<file path="src/rtl/cpu_pkg.sv">
// cpu_pkg: shared register-file constants and the writeback request type
package cpu_pkg;
  localparam int REG_ADDR_WIDTH = 4;
  localparam int DATA_WIDTH = 8;
  localparam int REG_ZERO_ADDR = 0;
  typedef struct packed {
    logic [REG_ADDR_WIDTH-1:0] addr;
    logic [DATA_WIDTH-1:0] data;
  } wb_req_t;
endpackage

</file>
<file path="src/rtl/rr_arbiter.sv">
// rr_arbiter: combinational one-hot grant; WB_ROUND_ROBIN_EN searches from ptr+1, else lowest index wins
module rr_arbiter #(
  parameter int N = 3,
  parameter int PW = $clog2(N)
) (
  input  logic [N-1:0]  req,
  input  logic [PW-1:0] ptr,
  output logic [N-1:0]  gnt
);
`ifdef WB_ROUND_ROBIN_EN
  logic found;
  always_comb begin
    gnt = '0;
    found = 1'b0;
    for (int k = 1; k <= N; k++) begin
      if (!found && req[(int'(ptr) + k) % N]) begin
        gnt[(int'(ptr) + k) % N] = 1'b1;
        found = 1'b1;
      end
    end
  end
`else
  logic unused_ptr;
  assign unused_ptr = ^ptr;
  assign gnt = req & (~req + {{(N-1){1'b0}}, 1'b1});
`endif
endmodule

</file>
<file path="src/rtl/regfile_wb_arbiter.sv">
// regfile_wb_arbiter: shares the register-file write port among NUM_REQ requesters; WB_ROUND_ROBIN_EN enables round-robin
module regfile_wb_arbiter #(
  parameter int REG_ADDR_WIDTH = 4,
  parameter int DATA_WIDTH = 8,
  parameter int NUM_REQ = 3
) (
  input  logic                               clk,
  input  logic                               rst,
  input  logic [NUM_REQ-1:0]                 req_valid,
  output logic [NUM_REQ-1:0]                 req_ready,
  input  logic [NUM_REQ*REG_ADDR_WIDTH-1:0]  req_addr,
  input  logic [NUM_REQ*DATA_WIDTH-1:0]      req_data,
  input  logic                               wr_hold,
  output logic                               rf_write_en,
  output logic [REG_ADDR_WIDTH-1:0]          rf_regw,
  output logic [DATA_WIDTH-1:0]              rf_dataw,
  output logic [$clog2(NUM_REQ)-1:0]         grant_id
);
  import cpu_pkg::REG_ZERO_ADDR;
  localparam int GW = $clog2(NUM_REQ);
  logic [NUM_REQ-1:0] cand, gnt;
  logic [GW-1:0] ptr, gid, gid_q, gid_d;
  logic [REG_ADDR_WIDTH-1:0] sel_addr, regw_q, regw_d;
  logic [DATA_WIDTH-1:0] sel_data, dataw_q, dataw_d;
  logic hs, we_q, we_d;
  assign cand = (rst || wr_hold) ? '0 : req_valid;
  rr_arbiter #(.N(NUM_REQ)) u_arb (
    .req(cand),
    .ptr(ptr),
    .gnt(gnt)
  );
  assign req_ready = gnt;
  assign hs = |gnt;
  always_comb begin
    gid = '0;
    sel_addr = '0;
    sel_data = '0;
    for (int i = 0; i < NUM_REQ; i++) begin
      if (gnt[i]) begin
        gid = GW'(i);
        sel_addr = req_addr[i*REG_ADDR_WIDTH +: REG_ADDR_WIDTH];
        sel_data = req_data[i*DATA_WIDTH +: DATA_WIDTH];
      end
    end
  end
  // address-0 writes still load regw/dataw/grant_id, only the enable is suppressed
  always_comb begin
    we_d = hs && (sel_addr != REG_ADDR_WIDTH'(REG_ZERO_ADDR));
    regw_d = hs ? sel_addr : regw_q;
    dataw_d = hs ? sel_data : dataw_q;
    gid_d = hs ? gid : gid_q;
  end
  always_ff @(posedge clk) begin
    if (rst) begin
      we_q <= 1'b0;
      regw_q <= '0;
      dataw_q <= '0;
      gid_q <= '0;
    end else begin
      we_q <= we_d;
      regw_q <= regw_d;
      dataw_q <= dataw_d;
      gid_q <= gid_d;
    end
  end
`ifdef WB_ROUND_ROBIN_EN
  logic [GW-1:0] ptr_q, ptr_d;
  always_comb ptr_d = hs ? gid : ptr_q;
  always_ff @(posedge clk) begin
    if (rst) ptr_q <= GW'(NUM_REQ - 1);
    else ptr_q <= ptr_d;
  end
  assign ptr = ptr_q;
`else
  assign ptr = GW'(NUM_REQ - 1);
`endif
  assign rf_write_en = we_q;
  assign rf_regw = regw_q;
  assign rf_dataw = dataw_q;
  assign grant_id = gid_q;
endmodule

</file>
<file path="config.mk">
export PLATFORM = asap7
export DESIGN_NAME = regfile_wb_arbiter
export DESIGN_NICKNAME = d
export VERILOG_FILES = /design/src/rtl/cpu_pkg.sv /design/src/rtl/rr_arbiter.sv /design/src/rtl/regfile_wb_arbiter.sv
export SDC_FILE = /design/constraint.sdc
export NUM_CORES = 1
export LEC_CHECK = 0
export ABC_AREA = 1
export BUFFER_PORTS_ARGS = -buffer_cell BUFx2_ASAP7_75t_R
export CAP_MARGIN = 5
export CORE_MARGIN = 2.5
export CORE_UTILIZATION = 43
export CORNER = BC
export DETAILED_ROUTE_END_ITERATION = 8
export GPL_ROUTABILITY_DRIVEN = 0
export PLACE_DENSITY = 0.77
export SYNTH_ARGS = -nofsm -noshare
export SYNTH_HDL_FRONTEND = slang
export SYNTH_SLANG_ARGS = --single-unit
</file>
<file path="constraint.sdc">
# times in ps, capacitances in fF
create_clock -name clk -period 120 [get_ports clk]
set_input_delay 6 -clock clk [delete_from_list [all_inputs] [get_ports clk]]
set_output_delay 6 -clock clk [all_outputs]
set_load 10 [all_outputs]
</file>
## Word-level counts from Yosys, hierarchy flattened

Index checks and enable logic that the tools add are counted.

- Flip-flop bits (word level): 15
- Bits of input ports: 42
- Output and inout port bits: 18
- Logic and storage cells: 20

- Add/sub/neg operators: 1
- Multiplexer cells: 9
- Bitwise operators: 2
- Reduce and logical (&&, ||, !) cells: 4

Operator list:

| cell | count |
|---|---|
| two-way mux 8 bit | 3 |
| two-way mux 4 bit | 3 |
| nonzero test 4 bit | 1 |
| adder 3 x 1 -> 3 bit, second input constant | 1 |
| AND 3 bit | 1 |
| two-way mux 3 bit | 1 |
| NOT 3 bit | 1 |
| OR reduction 3 bit | 1 |
| two-way mux 2 bit | 1 |
| logical AND 1 bit | 1 |
| logical OR 1 bit | 1 |
| two-way mux 1 bit | 1 |

## Logic depth before layout (Yosys ltp)

Gate-level depths: netlist (run 1).

- Depth in word-level cells: 10
- Depth in mapped cells: 7
- Mapped depth without buffers: 7

## Cells and area by module

From an unflattened synthesis (run 1), not the netlist that was laid out.

- Cell total of the unflattened synthesis: 134
- Area total of the unflattened synthesis: 15.703 µm²

By module, submodules not included:

| module | instances | cells each | area each (µm²) | seq. area each (µm²) |
|---|---|---|---|---|
| regfile_wb_arbiter | 1 | 129 | 15.265 | 4.374 |
| rr_arbiter | 1 | 5 | 0.437 | 0.000 |

## Least setup slack after synthesis (run 1)

OpenSTA, ideal clock, no wires.

- Path type: input -> register
- Start: input port rst
- End: register dataw_q[0] (netlist: rf_dataw[0])
- Setup time: 14.8 ps
- Arrival time: 110.0 ps
- Data required time: 105.2 ps
- Path slack: -4.7 ps
- Stages: 7
- Path buffers: 1
- Path through: NOR2x2 -> AND2x4 -> INVx2 -> NAND2x2 -> BUFx4f -> OAI21x1 -> AOI21x1

- Longest elaborated chain between the ends: 8
- Elaborated cells on any way between the ends: 9
- Classes of those cells: add/sub (1); mux (4); bitwise (2); reduce/logical (2)

RTL lines:

| element | RTL line | RTL |
|---|---|---|
| start: declaration | regfile_wb_arbiter.sv:8 | `input logic rst,` |
| logical OR 1 bit * | regfile_wb_arbiter.sv:26 | `assign cand = (rst \|\| wr_hold) ? '0 : req_valid;` |
| two-way mux 3 bit * | regfile_wb_arbiter.sv:26 |  |
| NOT 3 bit | rr_arbiter.sv:25 | `assign gnt = req & (~req + {{(N-1){1'b0}}, 1'b1});` |
| adder 3 x 1 -> 3 bit | rr_arbiter.sv:25 |  |
| AND 3 bit * | rr_arbiter.sv:25 |  |
| via req_ready[0] | regfile_wb_arbiter.sv:10 | `output logic [NUM_REQ-1:0] req_ready,` |
| two-way mux 8 bit (3 in series) | regfile_wb_arbiter.sv:39 | `if (gnt[i]) begin` |
| end signal: assignment | regfile_wb_arbiter.sv:62 | `dataw_q <= dataw_d;` |
| end: declaration | regfile_wb_arbiter.sv:24 | `logic [DATA_WIDTH-1:0] sel_data, dataw_q, dataw_d;` |

The timed path passes the listed nets; every way through them passes the cells marked *.
A chain may end at the register's enable or synchronous reset.

## Final worst setup path (run 1)

- Start: register regw_q[3] (netlist: rf_regw[3])
- End: output port rf_regw[3]

RTL lines:

| element | RTL line | RTL |
|---|---|---|
| start: declaration | regfile_wb_arbiter.sv:23 | `logic [REG_ADDR_WIDTH-1:0] sel_addr, regw_q, regw_d;` |
| start signal: assignment | regfile_wb_arbiter.sv:61 | `regw_q <= regw_d;` |
| end: declaration | regfile_wb_arbiter.sv:15 | `output logic [REG_ADDR_WIDTH-1:0] rf_regw,` |

No word-level cell between the ends.

==> results_dict.tcl, run 1 <==
set metrics [dict create \
    r2r-start "rf_dataw[6]$_SDFFE_PP0P_" \
    post-route-period-util_pct 95.7 \
    rows 22 \
    cts_buffers 3 \
    grt_pass1_wl_um 699 \
    gr-usage-m4_pct 2.79 \
    ys_ff_latch 15 \
    fmax_ghz 8.71 \
    crit_chain "INVx1 > BUFx2" \
    finalWirelength_um 440 \
    fp.coreArea_um2 36.2 \
    cp_slowest_cell "DFFHQNx1" \
    hold_path_class "input port to flip-flop" \
    firstDrtPassIters 3 \
    critPathRequiredTime_ps 114 \
    synth_comb_area_leader "simple AND/OR/NAND/NOR gates" \
    grt_pass1_vias 1537 \
    die_w_um 11.2 \
    worstSetupPathType "flip-flop to output port" \
    grtUsagem3_pct 8.46 \
    dieArea_um2 125 \
    synth_compound_gate_area_share_pct 21.6 \
    critPathArrivalTime_ps 109 \
    min_from "req_addr[9]" \
    clockBufferDepth 2 \
    critical-path-top-delay-family "flip-flops" \
    grt_max_degree 10 \
    busiest_layer "M3" \
    cap_violations 0 \
    nets 289 \
    crit_fanout 2 \
    start_util_pct 45.0 \
    layout_common_cells "BUFx2, INVx1, BUFx3, NOR2x1, OAI21x1" \
    pin_count 60 \
    dr.first_iter.drc_count 13 \
    final.setup.tns_ps 0 \
    multiInputGateArea_um2 9.91 \
    worstSetupStartpointType "flip-flop" \
    hold_end "rf_write_en$_SDFF_PP0_" \
    synthXorXnorAreaFrac_pct 0 \
    r2r_cells 3 \
    status "finished clean" \
    yosys.area_share.adder_pct 0 \
    finalNonFillerCells 290 \
    die_height_um 11.2 \
    numPortBuffers 59 \
    yosys.area_share.simple_pct 39.1 \
    insertion_delay_ps 31 \
    grt.overflow.total 0 \
    register_area_um2 4.37 \
    drv_slew 0 \
    power_density_nw_per_um2 21400 \
    period_minus_slack_ps 115 \
    crit_path_end_kind "output port" \
    crit_buf_inv 2 \
    ff2ff_setup_slack_ps 45 \
    setup_viol_count_final 0 \
    clk_pin_slew_ps 19 \
    pre_cts_ws_ps -14.8 \
    ctsRootBufferMaster "BUFx2" \
    diodes 0 \
    min_path_cells 5 \
    drive_gt1_share_pct 50.4 \
    cts_tree "built" \
    ys_seq_area_share_pct 26.8 \
    worst_slack_ps 5.18 \
    avgSynthCellArea_um2 0.113 \
    p_leak_nw 16.3 \
    ant_nets 0 \
    finalPower_w 0.000547 \
    hold_viol_final 0 \
    area_growth_pct 56.7 \
    crit_path_max_incr_delay_ps 42 \
    vias 1454 \
    post-route-util_pct 70.6 \
    wl_per_cell_um 1.52 \
    drc 0 \
    peakVddDrop_v 0.00686 \
    place_hpwl_um 394 \
    tightest_slew_ps 36.7 \
    layout_commonest_cell "BUFx2" \
    place_inst 264 \
    synth_cell_types 18 \
    timing.rr.end "rf_dataw[6]$_SDFFE_PP0P_" \
    netlist_instances 144 \
    clock_skew_ps 0 \
    grtUsageTotal_pct 4.46 \
    cts-htree-levels 1 \
    synth_area_um2 16.3 \
    rsz0062_at_grt "no" \
    yosysWarnings 1 \
    syn-num-nets 186 \
    nFillCells 200 \
    viasPerCell 5.01 \
    grt_use_m2_pct 6.78 \
    cts.sinks 15 \
    slew_headroom_pct 88.5 \
]
-- metrics by stage --
step | hold slack (ps) | instance area (um^2)
global route | 4.02 | 25.6
finish | 3.61 | 25.6
global placement | 29.5 | 23.6
detailed placement | 30.1 | 23.6
CTS | 3.61 | 25.4
floorplan | 2.33 | 16.4
-- timing repair --
action,CTS,global route
setup buffers,2,2
endpoints found under the setup margin,2,7
resized for setup,0,1
endpoints found under the hold margin,9,0
hold buffers,18,0
pin swaps,1,1
-- Yosys cell counts --
cell type	n	area [um^2]
NOR2x1	20	1.75
INVx1	29	1.27
BUFx2	2	0.146
NAND2x1	13	1.14
BUFx6f	1	0.146
AND3x1	12	1.05
OA21x2	6	0.612
DFFHQNx1	15	4.37
INVx6	1	0.117
INVx2	2	0.117
NOR3x1	4	0.642
NAND3x1	4	0.642
NAND2x2	3	0.437
NOR2x2	3	0.437
AND2x4	2	0.292
OAI21x1	17	1.98
AOI21x1	8	0.933
BUFx4f	2	0.233
-- worst max path at each step --
stage                             from                        to  slack, ps  cells past startpoint
2_1_floorplan                  wr_hold  rf_dataw[0]$_SDFFE_PP0P_         -1                      7
3_3_place_gp                       rst    rf_write_en$_SDFF_PP0_        -14                      8
3_5_place_dp                       rst    rf_write_en$_SDFF_PP0_        -15                      9
4_1_cts        rf_regw[1]$_SDFFE_PP0P_                rf_regw[1]          4                      2
5_1_grt        rf_regw[3]$_SDFFE_PP0P_                rf_regw[3]          1                      2
6_report       rf_regw[3]$_SDFFE_PP0P_                rf_regw[3]          5                      2
-- report_power, final --
group / switching, W / internal [W] / total [W]
Clock: 0.0000592 / 0.0000445 / 0.000104
Sequential: 0.00000484 / 0.000205 / 0.000210
Combinational: 0.000136 / 0.0000978 / 0.000234
-- sequential cells by signal, summed over array words and instances (netlist names) --
name,cells
rf_write_en,1
grant_id,2
rf_dataw,8
rf_regw,4
-- layout make-up --
cell class              count  area share [%]
multi-input cells          92            38.8
repair buffers            103            32.0
well taps                  44            5.02
clock buffers               4            1.14
flip-flops and latches     15            17.1
inverters                  32            5.93
-- cells by family (layout without fill, tap and decap cells) --
kind of cell,count (synthesis),in the layout
simple gates,61,61
buf+inv,37,139
flops,15,15
compound gates,31,31
-- worst reg2reg max path, stage by stage (launching register included) --
cell and delay (ps):
DFFHQNx1 37, INVx1 13, OAI21x1 9, AOI21x1 10
-- layer usage --
metal / share of wire, % / routed length (um)
M7: 0 / 0
M6: 0 / 0
M5: 15 / 67
M4: 12 / 54
M3: 45 / 196
M2: 28 / 122
Note: power is estimated with default switching activity, not from simulation.
==> run 2, diff against run 1 <==
==> constraint.sdc (replaced) <==
# times in ps, capacitances in fF
create_clock -name clk -period 120 [get_ports clk]
set_input_delay 24 -clock clk [delete_from_list [all_inputs] [get_ports clk]]
set_output_delay 24 -clock clk [all_outputs]
set_load 10 [all_outputs]
==> results_dict.tcl, run 2 (synthesis gave the netlist of run 1 again) <==
set metrics [dict create \
    die_height_um 11.2 \
    grtUsageTotal_pct 4.82 \
    numPortBuffers 59 \
    drv_slew 0 \
    wl_m4_um 67 \
    ctsRootBufferMaster "BUFx2" \
    viasPerCell 5.25 \
    dr.first_iter.drc_count 27 \
    finalWirelength_um 510 \
    peakVddDrop_v 0.00740 \
    crit_chain "INVx1 > BUFx6f" \
    grt_use_m2_pct 6.76 \
    crit_path_end_kind "output port" \
    crit_path_max_incr_delay_ps 42 \
    setup_viol_count_final 20 \
    grtUsagem3_pct 10.1 \
    grt.overflow.total 0 \
    die_w_um 11.2 \
    grt_max_degree 14 \
    clock_skew_ps 0 \
    cts_buffers 3 \
    post-route-period-util_pct 107 \
    wl_m2_um 135 \
    rows 22 \
    hold_viol_final 0 \
    fmax_ghz 7.76 \
    failed_checks "setup timing" \
    register_area_um2 4.37 \
    ff2ff_setup_slack_ps 22 \
    layout_commonest_cell "BUFx2" \
    ctsHoldBuffers 0 \
    grt_pass1_vias 1526 \
    start_util_pct 45.0 \
    hold_path_class "input port to flip-flop" \
    insertion_delay_ps 31 \
    finalPower_w 0.000600 \
    place_hpwl_um 396 \
    worstSetupPathType "flip-flop to output port" \
    clk_pin_slew_ps 20 \
    slew_headroom_pct 91.5 \
    clockBufferDepth 2 \
    period_minus_slack_ps 129 \
    cap_violations 0 \
    layout_common_cells "BUFx2, BUFx3, BUFx6f, INVx1, NOR2x1" \
    gr-usage-m4_pct 3.70 \
    rsz0062_at_grt "yes" \
    nFillCells 157 \
    multiInputGateArea_um2 9.91 \
    cp_slowest_cell "DFFHQNx1" \
    worst_slack_ps -8.87 \
    drive_gt1_share_pct 54.3 \
    grt_pass1_wl_um 743 \
    drc 0 \
    worstSetupStartpointType "flip-flop" \
    tightest_slew_ps 27.2 \
    status "finished, violations left" \
    busiest_layer "M3" \
    critPathArrivalTime_ps 105 \
    crit_fanout 2 \
    final.setup.tns_ps -76.6 \
    dr_wl_m3_um 255 \
    fp.coreArea_um2 36.2 \
    wl_per_cell_um 1.75 \
    power_density_nw_per_um2 21200 \
    nets 290 \
    firstDrtPassIters 2 \
    hold_slack_ps 7.70 \
    diodes 0 \
    cts_tree "built" \
    largest_reg_flops 8 \
    pin_count 60 \
    dieArea_um2 125 \
    critPathRequiredTime_ps 96 \
    area_growth_pct 73.4 \
    cts.sinks 15 \
    vias 1529 \
    ant_nets 0 \
    p_leak_nw 20.6 \
    cts-htree-levels 1 \
]
[run 2: cell count changes in the layout (fill, tap and decap cells not counted), sizes merged]
cell | before | now
BUF | 107 | 108
[run 2: repair_timing]
item	CTS	global route
setup endpoints to repair	18	30
setup buffers	19	11
cloned	0	0
gates resized for setup	74	2
pin swaps	10	12
[run 2: worst paths after layout]
kind,from,end,depth (start not counted)
max,rf_regw[0]$_SDFFE_PP0P_,rf_regw[0],2
min,rst,grant_id[1]$_SDFFE_PP0P_,3
max reg2reg,rf_regw[0]$_SDFFE_PP0P_,rf_regw[0]$_SDFFE_PP0P_,4
min reg2reg,grant_id[1]$_SDFFE_PP0P_,grant_id[1]$_SDFFE_PP0P_,2
[run 2: report_power, final]
part | total, W | internal (W) | switching (W) | leakage (nW)
logic | 0.000283 | 0.000137 | 0.000146 | 18.0
registers | 0.000212 | 0.000205 | 0.00000654 | 2.44
clock network | 0.000106 | 0.0000445 | 0.0000615 | 0.174
total | 0.000600 | 0.000386 | 0.000214 | 20.6
[run 2: metrics by stage]
stage               utilization [%]  std cells  area (um^2)  setup WS (ps)
finish                         78.0        291         28.3          -8.87
global route                   78.0        291         28.3          -11.9
CTS                            75.0        280         27.2          -8.70
detailed placement             63.9        257         23.2          -35.4
global placement               63.9        257         23.2          -34.3
floorplan                         -        144         16.4          -19.5
[run 2: metal layers]
layer  share of wire (%)  up-vias
M7                     0        -
M6                     0        0
M5                    10        0
M4                    13       39
M3                    50       86
M2                    26      753
M1                     -      651
[run 2: worst max-delay path: cells and delay by family, from the launching register on]
kind	cells	cell delay, ps
DFF	1	42
buffers and inverters	2	29
[run 2: layout make-up]
cell class / count / area share, %
Tap cell: 44 / 4.54
Sequential cell: 15 / 15.5
Inverter: 32 / 5.93
Timing Repair Buffer: 104 / 38.0
Multi-Input combinational cell: 92 / 35.1
Clock buffer: 4 / 1.03
==> run 3, diff against run 2 <==
CELL_PAD_IN_SITES_DETAIL_PLACEMENT = 1   (was unset)
CELL_PAD_IN_SITES_GLOBAL_PLACEMENT = 1   (was unset)
CORE_UTILIZATION = 31   (was 43)
PLACE_DENSITY = unset   (was 0.77)
PLACE_DENSITY_LB_ADDON = 0.1   (was unset)
==> results_dict.tcl, run 3 (synthesis gave the netlist of run 1 again) <==
set metrics [dict create \
    crit_cells 7 \
    ant_nets 0 \
    start_util_pct 32.4 \
    fmax_ghz 7.93 \
    pin_count 60 \
    grtUsageTotal_pct 4.18 \
    multiInputGateArea_um2 9.91 \
    finalNonFillerCells 297 \
    register_area_um2 4.37 \
    grt_pass1_vias 1645 \
    drv_slew 0 \
    critical-path-top-delay-family "buffers and inverters" \
    tightest_slew_ps 25.7 \
    p_leak_nw 20.5 \
    worst_slack_ps -6.04 \
    fin_area_um2 28.2 \
    diodes 0 \
    cap_violations 0 \
    pre_cts_ws_ps -34.0 \
    firstDrtPassIters 2 \
    rows 26 \
    insertion_delay_ps 32 \
    dieArea_um2 150 \
    largest_reg_flops 8 \
    finalWirelength_um 534 \
    worstSetupStartpointType "input port" \
    hold_viol_final 0 \
    r2r_cells 5 \
    dr.first_iter.drc_count 28 \
    layout_commonest_cell "BUFx2" \
    hold_slack_ps 7.69 \
    die_w_um 12.3 \
    worstSetupPathType "input port to output port" \
    layout_common_cells "BUFx2, BUFx3, BUFx6f, INVx1, NOR2x1" \
    grt_max_degree 14 \
    wl_per_cell_um 1.80 \
    cts.sinks 15 \
    cts_buffers 3 \
    crit_fanout 3 \
    placed_area_um2 23.6 \
    peakVddDrop_v 0.00409 \
    drive_gt1_share_pct 53.9 \
    hold_path_class "input port to flip-flop" \
    place_hpwl_um 447 \
    crit_chain "BUFx12f > NOR2x2 > INVx6 > NOR2x2 > NAND2x2 > INVx4 > BUFx12f" \
    power_density_nw_per_um2 21000 \
    die_height_um 12.3 \
    crit_path_max_incr_delay_ps 14 \
    grt.overflow.total 0 \
    min_path_cells 3 \
    rsz0062_at_grt "yes" \
    numPortBuffers 59 \
    post-route-period-util_pct 105 \
    crit_path_end_kind "output port" \
    clk_pin_slew_ps 20 \
    slew_headroom_pct 92.0 \
    status "finished, violations left" \
    place_inst 268 \
    critPathRequiredTime_ps 96 \
    critPathArrivalTime_ps 102 \
    setup_viol_count_final 17 \
    vias 1535 \
    crit_buf_inv 4 \
    drc 0 \
    period_minus_slack_ps 126 \
    nFillCells 402 \
    viasPerCell 5.17 \
    failed_checks "setup timing" \
    ctsRootBufferMaster "BUFx2" \
    fp.coreArea_um2 50.4 \
    clockBufferDepth 2 \
    grt_pass1_wl_um 798 \
    nets 288 \
    clock_skew_ps 0 \
    cp_slowest_cell "BUFx12f" \
    area_growth_pct 72.8 \
    cts_tree "built" \
    final.setup.tns_ps -67.7 \
    cts-htree-levels 1 \
]
## run 3: layout make-up
| cell class | count | area share, % |
|---|---|---|
| repair buffers | 102 | 37.0 |
| multi-input cells | 92 | 35.2 |
| flip-flops and latches | 15 | 15.5 |
| inverters | 32 | 5.95 |
| well taps | 52 | 5.38 |
| clock buffers | 4 | 1.03 |
## run 3: final timing paths
check / start / to / slack (ps)
min reg2reg: rf_dataw[7]$_SDFFE_PP0P_ / rf_dataw[7]$_SDFFE_PP0P_ / 48
max reg2reg: rf_dataw[3]$_SDFFE_PP0P_ / rf_dataw[3]$_SDFFE_PP0P_ / 22
min: rst / grant_id[1]$_SDFFE_PP0P_ / 8
max: rst / req_ready[2] / -6
## run 3: power breakdown
group	leakage [nW]	total (W)	internal [W]	switching, W
combinational	17.9	0.000275	0.000130	0.000145
clock	0.174	0.000106	0.0000445	0.0000614
sequential	2.44	0.000212	0.000205	0.00000635
total	20.5	0.000592	0.000380	0.000212
## run 3: what timing repair did
action | in CTS | in global routing
setup buffers | 19 | 6
pin swaps | 3 | 10
hold buffers | 0 | 0
endpoints found under the setup margin | 18 | 23
endpoints found under the hold margin | 0 | 0
gates resized for setup | 70 | 8
## run 3: worst register-to-register path: cells and delay by family (launching register included)
family | cells | stage delay (ps)
AOI/OAI and AO/OA | 2 | 18
DFF | 1 | 40
buffers and inverters | 3 | 34
## run 3: layer usage
layer | track usage [%] | wire (um) | vias up
M7 | 0 | 0 | -
M6 | 0 | 0 | 0
M5 | 3.21 | 57 | 0
M4 | 2.69 | 64 | 40
M3 | 7.62 | 236 | 76
M2 | 7.21 | 175 | 772
M1 | - | - | 647
## run 3: metrics by stage
step	utilization (%)	total power, W
global placement	46.8	0.000432
CTS	54.4	0.000583
detailed placement	46.8	0.000434
floorplan	-	0.000359
global route	55.9	0.000610
finish	55.9	0.000592
